## src/rtl/mem_arbiter.sv

```systemverilog
// mem_arbiter
//   Shares one single-port memory between instruction fetch (IF, read only)
//   and data (D, load/store) requesters. One access at a time: the winner is
//   latched in an accept slot, driven onto the memory port during ACCESS and
//   answered with a one-cycle response in RESP. RESP is itself an accept
//   slot, so back-to-back traffic reaches one access every two cycles.
//   D wins by default. IF wins once it has been waiting MAX_WAIT cycles.
//
// Ports
//   clk, rst_n                      clock, asynchronous active-low reset
//   if_req_i/if_addr_i              fetch request
//   if_gnt_o                        fetch accepted this cycle (combinational)
//   if_rsp_vld_o/if_rdata_o         fetch response pulse / held read data
//   d_req_i/d_we_i/d_addr_i/d_wdata_i  data request (d_we_i=1 store)
//   d_gnt_o                         data accepted this cycle (combinational)
//   d_rsp_vld_o/d_rdata_o           data response pulse / load data (0 on store)
//   mem_addr_o/mem_data_o           memory address / write data
//   mem_read_en_o/mem_write_en_o    memory strobes, valid in ACCESS only
//   mem_data_i/mem_data_vld_i       memory read data / read data valid
//   busy_o                          an access or response is in progress
//
// Optional build macro ARB_STATS_EN adds two free-running counters:
//   stat_conflict_o  accept-slot cycles with both requests present
//   stat_if_stall_o  cycles with a fetch request that was not granted
module mem_arbiter #(
  parameter int unsigned       AWIDTH     = 32,
  parameter int unsigned       DWIDTH     = 32,
  parameter logic [AWIDTH-1:0] RESET_ADDR = 32'h0100_0000,
  parameter int unsigned       MAX_WAIT   = 4
) (
  input  logic              clk,
  input  logic              rst_n,
  input  logic              if_req_i,
  input  logic [AWIDTH-1:0] if_addr_i,
  output logic              if_gnt_o,
  output logic              if_rsp_vld_o,
  output logic [DWIDTH-1:0] if_rdata_o,
  input  logic              d_req_i,
  input  logic              d_we_i,
  input  logic [AWIDTH-1:0] d_addr_i,
  input  logic [DWIDTH-1:0] d_wdata_i,
  output logic              d_gnt_o,
  output logic              d_rsp_vld_o,
  output logic [DWIDTH-1:0] d_rdata_o,
  output logic [AWIDTH-1:0] mem_addr_o,
  output logic [DWIDTH-1:0] mem_data_o,
  output logic              mem_read_en_o,
  output logic              mem_write_en_o,
  input  logic [DWIDTH-1:0] mem_data_i,
  input  logic              mem_data_vld_i,
  output logic              busy_o
`ifdef ARB_STATS_EN
  ,
  output logic [31:0]       stat_conflict_o,
  output logic [31:0]       stat_if_stall_o
`endif
);

  localparam int unsigned     WW       = $clog2(MAX_WAIT + 1);
  localparam logic [WW-1:0]   WAIT_SAT = WW'(MAX_WAIT);

  typedef enum logic [1:0] {
    IDLE,
    ACCESS,
    RESP
  } state_t;

  state_t        state_q, state_d;
  logic [WW-1:0] wait_cnt;
  logic          owner_if_q;  // 1: current access belongs to IF
  logic          we_q;
  logic          accept;
  logic          if_win;
  logic          capture;

  always_comb begin
    state_d        = state_q;
    accept         = (state_q != ACCESS);
    // D wins unless it is absent or IF has waited long enough.
    if_win         = if_req_i && (!d_req_i || (wait_cnt >= WAIT_SAT));
    if_gnt_o       = accept && if_win;
    d_gnt_o        = accept && d_req_i && !if_win;
    mem_read_en_o  = (state_q == ACCESS) && !we_q;
    mem_write_en_o = (state_q == ACCESS) && we_q;
    if_rsp_vld_o   = (state_q == RESP) && owner_if_q;
    d_rsp_vld_o    = (state_q == RESP) && !owner_if_q;
    busy_o         = (state_q != IDLE);
    // Stores finish after their single write cycle; reads wait for valid.
    capture        = (state_q == ACCESS) && (we_q || mem_data_vld_i);

    case (state_q)
      IDLE, RESP: state_d = (if_gnt_o || d_gnt_o) ? ACCESS : IDLE;
      ACCESS:     state_d = capture ? RESP : ACCESS;
      default:    state_d = IDLE;
    endcase
  end

  always_ff @(posedge clk or negedge rst_n) begin
    if (!rst_n) begin
      state_q    <= IDLE;
      wait_cnt   <= '0;
      owner_if_q <= 1'b0;
      we_q       <= 1'b0;
      mem_addr_o <= RESET_ADDR;
      mem_data_o <= '0;
      if_rdata_o <= '0;
      d_rdata_o  <= '0;
    end else begin
      state_q <= state_d;

      if (if_gnt_o) begin
        owner_if_q <= 1'b1;
        we_q       <= 1'b0;
        mem_addr_o <= if_addr_i;
        mem_data_o <= '0;
      end else if (d_gnt_o) begin
        owner_if_q <= 1'b0;
        we_q       <= d_we_i;
        mem_addr_o <= d_addr_i;
        mem_data_o <= d_wdata_i;
      end

      if (capture) begin
        if (we_q) begin
          d_rdata_o <= '0;
        end else if (owner_if_q) begin
          if_rdata_o <= mem_data_i;
        end else begin
          d_rdata_o <= mem_data_i;
        end
      end

      if (if_gnt_o) begin
        wait_cnt <= '0;
      end else if (if_req_i && (wait_cnt != WAIT_SAT)) begin
        wait_cnt <= wait_cnt + WW'(1);
      end
    end
  end

`ifdef ARB_STATS_EN
  always_ff @(posedge clk or negedge rst_n) begin
    if (!rst_n) begin
      stat_conflict_o <= '0;
      stat_if_stall_o <= '0;
    end else begin
      if (accept && if_req_i && d_req_i) begin
        stat_conflict_o <= stat_conflict_o + 32'd1;
      end
      if (if_req_i && !if_gnt_o) begin
        stat_if_stall_o <= stat_if_stall_o + 32'd1;
      end
    end
  end
`endif

endmodule

```

## config.mk

```make
export PLATFORM = ihp-sg13g2
export DESIGN_NAME = mem_arbiter
export DESIGN_NICKNAME = d
export VERILOG_FILES = /design/src/rtl/mem_arbiter.sv
export SDC_FILE = /design/constraint.sdc
export NUM_CORES = 1
export LEC_CHECK = 0
export BUFFER_PORTS_ARGS = -buffer_cell sg13g2_buf_2
export CORE_AREA = 20 20 188 191
export CTS_CLUSTER_DIAMETER = 120
export DETAILED_ROUTE_END_ITERATION = 10
export DIE_AREA = 0 0 208 211
export GPL_TIMING_DRIVEN = 0
export PLACE_DENSITY_LB_ADDON = 0.3
export SKIP_CTS_REPAIR_TIMING = 1
export SYNTH_ARGS = -nofsm -noshare
export SYNTH_HDL_FRONTEND = slang
export SYNTH_SLANG_ARGS = --single-unit
```

## constraint.sdc

```tcl
create_clock -name clk -period 1.3 [get_ports clk]
set_input_delay 0.065 -clock clk [delete_from_list [all_inputs] [get_ports clk]]
set_output_delay 0.065 -clock clk [all_outputs]
set_load 0.02 [all_outputs]
```

==> impl_metrics.toml, run 1 <==
[power]
intPower_mw = 15.7
power_switching_mw = 5.95
p_comb_share_pct = 33.8
power.total_mw = 21.7
clkPwrFrac_pct = 24.0
netSwitchingFraction_pct = 27.4
power_per_cell_area_nw_per_um2 = 1220
ir_worst_vdd_uv = 32600
p_leak_nw = 834
seqPwrFrac_pct = 42.2

[worst_setup_path]
path_common_cell = "buf_8"
endpoint_kind = "flop"
crit_fanout = 8
cp_cell_sequence = "buf_1 -> nand2b_2 -> nand2_2 -> buf_8 -> buf_8 -> buf_8 -> buf_8 -> buf_8 -> buf_4 -> nand2_1 -> a21oi_1"
worstPathArrival_ns = 1.50
cp.required_ns = 1.53
max_stage_delay_ns = 0.19
cpMaxStageDelayCell = "dfrbpq_2"
start_kind = "flop"
critPathKind = "reg -> reg"

[logic_synthesis]
synthTopCellsByCount = "dfrbpq_1 (135), nand2_1 (100), mux2_1 (93)"
yosys.area.top_type = "dfrbpq_1"
netlist.area_leader.share_pct = 60.9
yosysUniqueCellTypes = 27
yosysMostFrequentCell = "dfrbpq_1"
syn-cell-area_um2 = 10900
yosys_register_bits = 135
synth.area.top_cells = "dfrbpq_1 (61%), mux2_1 (16%), nand2_1 (6.7%)"
yosys_warnings = 1
syn-num-nets = 634
syn_inst = 500
synth_seq_area_share_pct = 60.9
syn_avg_cell_area_um2 = 21.7
ys.flop_type = "dfrbpq_1"

[placed_design]
portBuffers = 268
placed_cells = 824
dpl_cell_area_um2 = 13700
gp_congestion = 0.606
place.detailed.hpwl_um = 23400

[sta]
whs_ns = 0.00262
report.final.slew_viol_count = 0
worst_pin_slew_ns = 0.246
drv_fanout = 1
min_period_ns = 1.28
fmax_mhz = 783
finClkSkew_ns = 0.0151
hold_viol = 0
period_share_pct = 98.2
setup_viol = 0
rsz0062_at_grt = "true"
slew_headroom_pct = 90.2

[routing]
wl_per_cell_um = 32.9
ant_nets = 0
drtIter0Drc = 206
dr.pass1.iters = 4
drcViolationCount = 0
vias = 5766
postRouteWirelength_um = 33700
viasPerCell = 5.63

[clock_tree]
cts_root_buf = "buf_8"
htree_levels = 5
clock_sinks = 135
cts_tree = "built"
cts.reportedPaths.clkPinSlew_ns = 0.03
cts_inserted_buffers = 49
clk_path_buf_depth = 3
clk_latency_ns = 0.38

[worst_hold_path]
hold_class = "in -> reg"

[global_routing]
grt_use_metal4_pct = 0.210
antenna_found_initial = 0
use_metal2_pct = 21.4
top_usage_layer = "Metal2"
grt_use_total_pct = 8.63
metal3_usage_pct = 13.7
grt_max_degree = 17
overflow = 0
grt_pass1_vias = 5443
grt_first_pass_wirelength_um = 42000

[floorplan]
die_w_um = 208
core.rowCount = 44
die_h_um = 211
n_tap_cell = 0
die-area_um2 = 43900
design.core.area_um2 = 27900
ios = 269
initial_core_util_pct = 39.0

[layout]
nets = 1153
final_cells = 1024
fin_area_um2 = 17800
syn_to_final_growth_pct = 63.5
antennaDiodeCount = 0
layout-drive-gt1-share_pct = 37.3
final_util_pct = 63.8

[run]
cap_viol_max_count = 0

[run_status]
violations = "max-fanout violations"
status = "complete, but fails checks"
[path summary, 6_finish.rpt]
kind / endpoint / slack [ns] / cells after the start / startpoint
worst max register to register: mem_data_o[15] / 0.02 / 11 / state_q[0]
max in group asynchronous: d_rdata_o[12] / 0.38 / 6 / rst_n
worst min register to register: d_rdata_o[26] / 0.28 / 2 / d_rdata_o[26]
worst max-delay path: mem_data_o[15] / 0.02 / 11 / state_q[0]
worst min-delay path: mem_addr_o[23] / 0.003 / 3 / d_addr_i[23]
min in group asynchronous: state_q[1] / 0.18 / 3 / rst_n
[critical path, delay by kind of cell (launching register included)]
family | cells | cell delay, ns
simple gates | 3 | 0.21
buf+inv | 7 | 0.61
flops | 1 | 0.19
compound gates | 1 | 0.13
[routing by layer]
| layer | up-vias | routed length, µm |
|---|---|---|
| Metal1 | 2844 | - |
| Metal2 | 2798 | 18900 |
| Metal3 | 124 | 13900 |
| Metal4 | 0 | 922 |
| Metal5 | - | 0 |
[area by class of cell]
class                   count  area, µm²
multi-input cells         325       3670
fillers                  1256      10100
plain buffers              34        631
flip-flops and latches    135       6620
clock inverters             7       38.1
repair buffers            468       5280
clock buffers              49       1500
inverters                   6       32.7
[flip-flops by register name, summed over array words and instances (netlist names)]
signal / flops
we_q: 1
state_q: 2
wait_cnt: 3
owner_if_q: 1
mem_data_o: 32
d_rdata_o: 32
if_rdata_o: 32
mem_addr_o: 32
[through the flow]
stage	worst slack, ns	setup TNS [ns]
6_report	0.0235	0
5_1_grt	-0.0810	-0.391
4_1_cts	-0.532	-27.07
3_5_place_dp	-0.503	-24.41
3_3_place_gp	-0.647	-83.16
2_1_floorplan	0.276	0
[logic make-up (layout without fill, tap and decap cells)]
logic type | after synthesis | in the layout | share of synthesized area [%]
simple gates | 155 | 155 | 11.4
flops | 135 | 135 | 60.9
mux | 93 | 93 | 15.5
compound gates | 75 | 75 | 6.33
buf+inv | 40 | 564 | 5.55
xor+xnor | 2 | 2 | 0.267
[power groups by stage]
stage	Clock [mW]	Combinational [mW]	Sequential, mW
after floorplan	0	2.82	10.1
after global placement	0	6.20	9.08
after detailed placement	0	6.54	9.13
after CTS	5.24	6.57	9.11
after global routing	5.45	7.83	9.28
final	5.21	7.33	9.14
[layout by cell type (no fill, tap or decap), drive strengths merged]
master,n
mux2,93
inv,13
a21oi,36
o21ai,37
nand2,101
nand3b,1
nor2,6
nand3,2
xor2,2
a21o,2
and2,2
dlygate4sd3,128
buf,423
nor3,3
and3,1
nor2b,4
or2,1
dfrbpq,135
nand2b,34
No activity file was read; power rests on OpenSTA's default activity.
==> run 2: changes to the inputs <==
- BUFFER_PORTS_ARGS: -buffer_cell sg13g2_buf_2 -> -buffer_cell sg13g2_buf_4
==> run 2 against run 1 <==
The flow still finishes with violations (max-fanout violations). Critical path depth shrank 3. Routed wire length shrank 1.2%. Clock-buffer cell count is the same. Critical path type unchanged. Clock power is essentially flat. Combinational power grew 9.8%. Register-to-register slack is essentially flat. Clock skew shrank 0.0089 ns. Cell count shrank 0.68%. Maximum frequency shrank 0.38%.
==> impl_metrics.toml, run 2 (synthesis gave the netlist of run 1 again) <==
[global_routing]
overflow = 0
grt_use_total_pct = 8.85
grt_first_pass_wirelength_um = 42600
grt_pass1_vias = 5360
grt_max_degree = 17
antenna_found_initial = 0

[clock_tree]
cts.reportedPaths.clkPinSlew_ns = 0.03
clk_path_buf_depth = 3
clk_latency_ns = 0.37
cts_tree = "built"
clock_sinks = 135
cts_inserted_buffers = 49
htree_levels = 5
cts_root_buf = "buf_8"

[sta]
drv_fanout = 1
finClkSkew_ns = 0.00626
fmax_mhz = 780
slew_headroom_pct = 89.4
layout_setup_ws_ns = 0.0187
worst_pin_slew_ns = 0.266
period_share_pct = 98.6
min_period_ns = 1.28
rsz0062_at_grt = "true"
report.final.slew_viol_count = 0
setup_viol = 0
hold_viol = 0
setup_tns_ns = 0

[worst_setup_path]
start_kind = "flop"
crit_fanout = 8
endpoint_kind = "flop"
cp.required_ns = 1.53
r2r_slack_ns = 0.02
critPathKind = "reg -> reg"
worstPathArrival_ns = 1.51

[layout]
multi_input_area_um2 = 3650
layout-drive-gt1-share_pct = 37.2
nets = 1146
antennaDiodeCount = 0
final_util_pct = 68.4
mostFrequentLayoutCell = "buf_4"
regArea_um2 = 6620
final_cell_mix = "buf_4 (288), dfrbpq_1 (134), dlygate4sd3_1 (127), nand2_1 (100), mux2_1 (93)"
syn_to_final_growth_pct = 75.5
fill_cells = 1132
fin_area_um2 = 19100

[routing]
postRouteWirelength_um = 33300
wirelength_metal2_um = 18500
metal3_length_um = 14300
viasPerCell = 5.49
vias = 5584
dr.pass1.iters = 4
ant_nets = 0
wl_per_cell_um = 32.7
drtIter0Drc = 230
drcViolationCount = 0
wl_metal4_um = 522

[placed_design]
dpl_cell_area_um2 = 15100
dp_worst_setup_slack_ns = -0.468
portBuffers = 268
gp_congestion = 0.603
place.detailed.hpwl_um = 24000

[floorplan]
die-area_um2 = 43900
core.rowCount = 44
die_h_um = 211
die_w_um = 208
ios = 269
design.core.area_um2 = 27900
initial_core_util_pct = 39.0
n_tap_cell = 0

[run_status]
status = "complete, but fails checks"
violations = "max-fanout violations"

[worst_hold_path]
hold_class = "in -> reg"

[power]
ir_worst_vdd_uv = 34700
p_leak_nw = 794
power_per_cell_area_nw_per_um2 = 1180
power.total_mw = 22.5

[run]
cap_viol_max_count = 0
run 2: cell count changes in the layout (fill, tap and decap cells not counted), moves of 2 or more:
cell     previous run  this run
buf_8              51        48
buf_1              52        46
a21oi_1            34        36
a21oi_2             2         0
buf_4              14       288
buf_16             21        19
buf_2             285        16
run 2: path summary, 6_finish.rpt:
| path | startpoint | to | depth (start not counted) |
|---|---|---|---|
| max | state_q[0] | mem_data_o[18] | 8 |
| max reg2reg | state_q[0] | mem_data_o[18] | 8 |
| min in group asynchronous | rst_n | if_rdata_o[1] | 2 |
| max in group asynchronous | rst_n | mem_data_o[6] | 5 |
| min reg2reg | d_rdata_o[7] | d_rdata_o[7] | 2 |
| min | d_addr_i[23] | mem_addr_o[23] | 3 |
run 2: where the power goes:
group          switching (mW)  internal [mW]  total (mW)
Sequential              0.797           8.42        9.22
Clock                    1.53           3.66        5.19
Combinational            3.63           4.42        8.05
Total                    5.96           16.5        22.5
run 2: per-layer routing:
layer / vias to the layer above / part of all wire (%) / track usage, %
Metal3: 85 / 43 / 14.3
Metal5: - / 0 / 0
Metal2: 2666 / 56 / 21.6
Metal1: 2833 / - / -
Metal4: 0 / 1.6 / 0.150
run 2: worst max-delay path, cell delays in order (launching register included):
cell      delay (ns)
dfrbpq_2        0.19
nor2b_2         0.12
nor2_2          0.05
buf_4           0.10
buf_1           0.12
buf_2           0.12
buf_1           0.20
nand2_1         0.13
a21oi_1         0.11
run 2: through the flow:
stage / hold WS (ns) / std cells
2_1_floorplan: 0.162 / 500
3_3_place_gp: 0.235 / 768
3_5_place_dp: 0.241 / 822
4_1_cts: -0.151 / 878
5_1_grt: 0.000409 / 1017
6_report: 0.00520 / 1017
run 2: layout make-up:
| class | count | area share [%] |
|---|---|---|
| clock buffer | 49 | 7.89 |
| timing repair buffer | 461 | 34.7 |
| buffer | 34 | 3.18 |
| sequential | 135 | 34.7 |
| inverter | 6 | 0.171 |
| multi-input combinational | 325 | 19.1 |
| clock inverter | 7 | 0.200 |
==> run 3: changes to the inputs <==
- clock period: 1.3 -> 1.5 ns (I/O delays scaled with it)
==> run 3 against run 2 <==
The flow still finishes with violations (max-fanout violations). Largest power group unchanged. Sequential power is 13% lower. Cell count fell by 1.9%. Critical path depth is 2 higher. Critical endpoint unchanged. Maximum frequency is 8.2% lower. Global-route usage did not move.
==> impl_metrics.toml, run 3 (synthesis gave the netlist of run 1 again) <==
[power]
power_switching_mw = 5.15
netSwitchingFraction_pct = 26.7
clkPwrFrac_pct = 23.3
ir_worst_vdd_uv = 14400
p_comb_share_pct = 35.2
power_per_cell_area_nw_per_um2 = 1030
intPower_mw = 14.1
p_leak_nw = 806
seqPwrFrac_pct = 41.5

[global_routing]
antenna_found_initial = 0
grt_max_degree = 17
grt_pass1_vias = 5360
overflow = 0
grt_first_pass_wirelength_um = 42600
grt_use_total_pct = 8.85

[worst_setup_path]
cp_cell_sequence = "nand2b_2 -> nand2_2 -> buf_8 -> buf_4 -> buf_8 -> buf_4 -> buf_8 -> buf_2 -> nand2_1 -> a21oi_1"
r2r-end = "mem_data_o[18]"
reg2reg_depth = 10
path_common_cell = "buf_8"
crit_fanout = 8
worstPathArrival_ns = 1.63
endpoint_kind = "flop"
reg2reg_from = "state_q[1]"
start_kind = "flop"
r2r_slack_ns = 0.10
max_stage_delay_ns = 0.20
cpMaxStageDelayCell = "dfrbpq_1"
cp.required_ns = 1.73
critPathKind = "reg -> reg"

[sta]
min_period_ns = 1.40
slew_headroom_pct = 89.6
finClkSkew_ns = 0.00933
worst_pin_slew_ns = 0.260
hold_viol = 0
period_share_pct = 93.1
report.final.slew_viol_count = 0
drv_fanout = 1
setup_viol = 0
fmax_mhz = 716

[placed_design]
dpl_cell_area_um2 = 15100
gp_congestion = 0.603
portBuffers = 268
place.detailed.hpwl_um = 24000

[layout]
fin_area_um2 = 18700
final_util_pct = 67.0
syn_to_final_growth_pct = 71.9
layout-drive-gt1-share_pct = 36.4
nets = 1127
mostFrequentLayoutCell = "buf_4"
fill_cells = 1175
final_cell_mix = "buf_4 (282), dfrbpq_1 (134), dlygate4sd3_1 (119), nand2_1 (100), mux2_1 (93)"
antennaDiodeCount = 0

[run_status]
status = "complete, but fails checks"
violations = "max-fanout violations"

[routing]
viasPerCell = 5.60
drcViolationCount = 0
ant_nets = 0
postRouteWirelength_um = 33200
drtIter0Drc = 213
dr.pass1.iters = 4
wl_per_cell_um = 33.2
vias = 5585

[floorplan]
design.core.area_um2 = 27900
n_tap_cell = 0
core.rowCount = 44
initial_core_util_pct = 39.0
die_w_um = 208
ios = 269
die_h_um = 211
die-area_um2 = 43900

[worst_hold_path]
whs_endpoint = "mem_addr_o[20]"
hold_class = "in -> reg"
holdPathStages = 3
hp-start = "d_addr_i[20]"

[clock_tree]
clk_path_buf_depth = 3
cts_root_buf = "buf_8"
htree_levels = 5
clock_sinks = 135
cts_inserted_buffers = 49
cts_tree = "built"
cts.reportedPaths.clkPinSlew_ns = 0.02
clk_latency_ns = 0.37

[run]
cap_viol_max_count = 0
-- run 3: routing by layer --
layer	routed length (µm)	GRT usage, %	up-vias
Metal4	680	0.150	0
Metal3	14100	14.3	104
Metal2	18400	21.6	2693
Metal1	-	-	2788
Metal5	0	0	-
-- run 3: metrics by stage --
stage / hold slack [ns] / worst slack, ns / power (mW) / TNS [ns] / cells
after CTS: -0.141 / -0.284 / 19.0 / -6.63 / 878
final: 0.0149 / 0.104 / 19.3 / 0 / 998
after detailed placement: 0.251 / -0.268 / 14.4 / -6.25 / 822
after global routing: 0.00180 / -0.0000766 / 20.1 / -0.0000766 / 998
after floorplan: 0.172 / 0.476 / 11.2 / 0 / 500
after global placement: 0.245 / 0.293 / 14.1 / 0 / 768
-- run 3: critical path, delay by kind of cell, from the launching register on --
family / cells / cell delay [ns]
compound gates: 1 / 0.10
buf+inv: 6 / 0.63
flops: 1 / 0.20
simple gates: 3 / 0.33
-- run 3: worst max path at each step --
stage,startpoint,endpoint,slack [ns],depth (start not counted)
2_1_floorplan,state_q[1],if_rdata_o[10],0.48,6
3_3_place_gp,rst_n,d_rdata_o[24],0.29,1
3_5_place_dp,state_q[1],mem_data_o[30],-0.27,10
4_1_cts,state_q[1],mem_data_o[30],-0.28,10
5_1_grt,we_q,d_rdata_o[11],-0.00008,9
6_report,state_q[1],mem_data_o[18],0.10,10
-- run 3: cell type report --
class                   count  area, µm²  area share (%)
flip-flops and latches    135       6620            35.4
plain buffers              34        575            3.08
multi-input cells         325       3650            19.5
clock inverters             7       38.1           0.204
inverters                   6       32.7           0.175
clock buffers              49       1500            8.05
repair buffers            442       6260            33.5
-- run 3: power by group through the flow --
stage / clock [mW] / combinational, mW / sequential [mW]
after CTS: 4.52 / 6.46 / 7.98
after global placement: 0 / 6.16 / 7.92
final: 4.49 / 6.79 / 8.01
after detailed placement: 0 / 6.44 / 7.99
after global routing: 4.73 / 7.25 / 8.13
after floorplan: 0 / 2.44 / 8.72
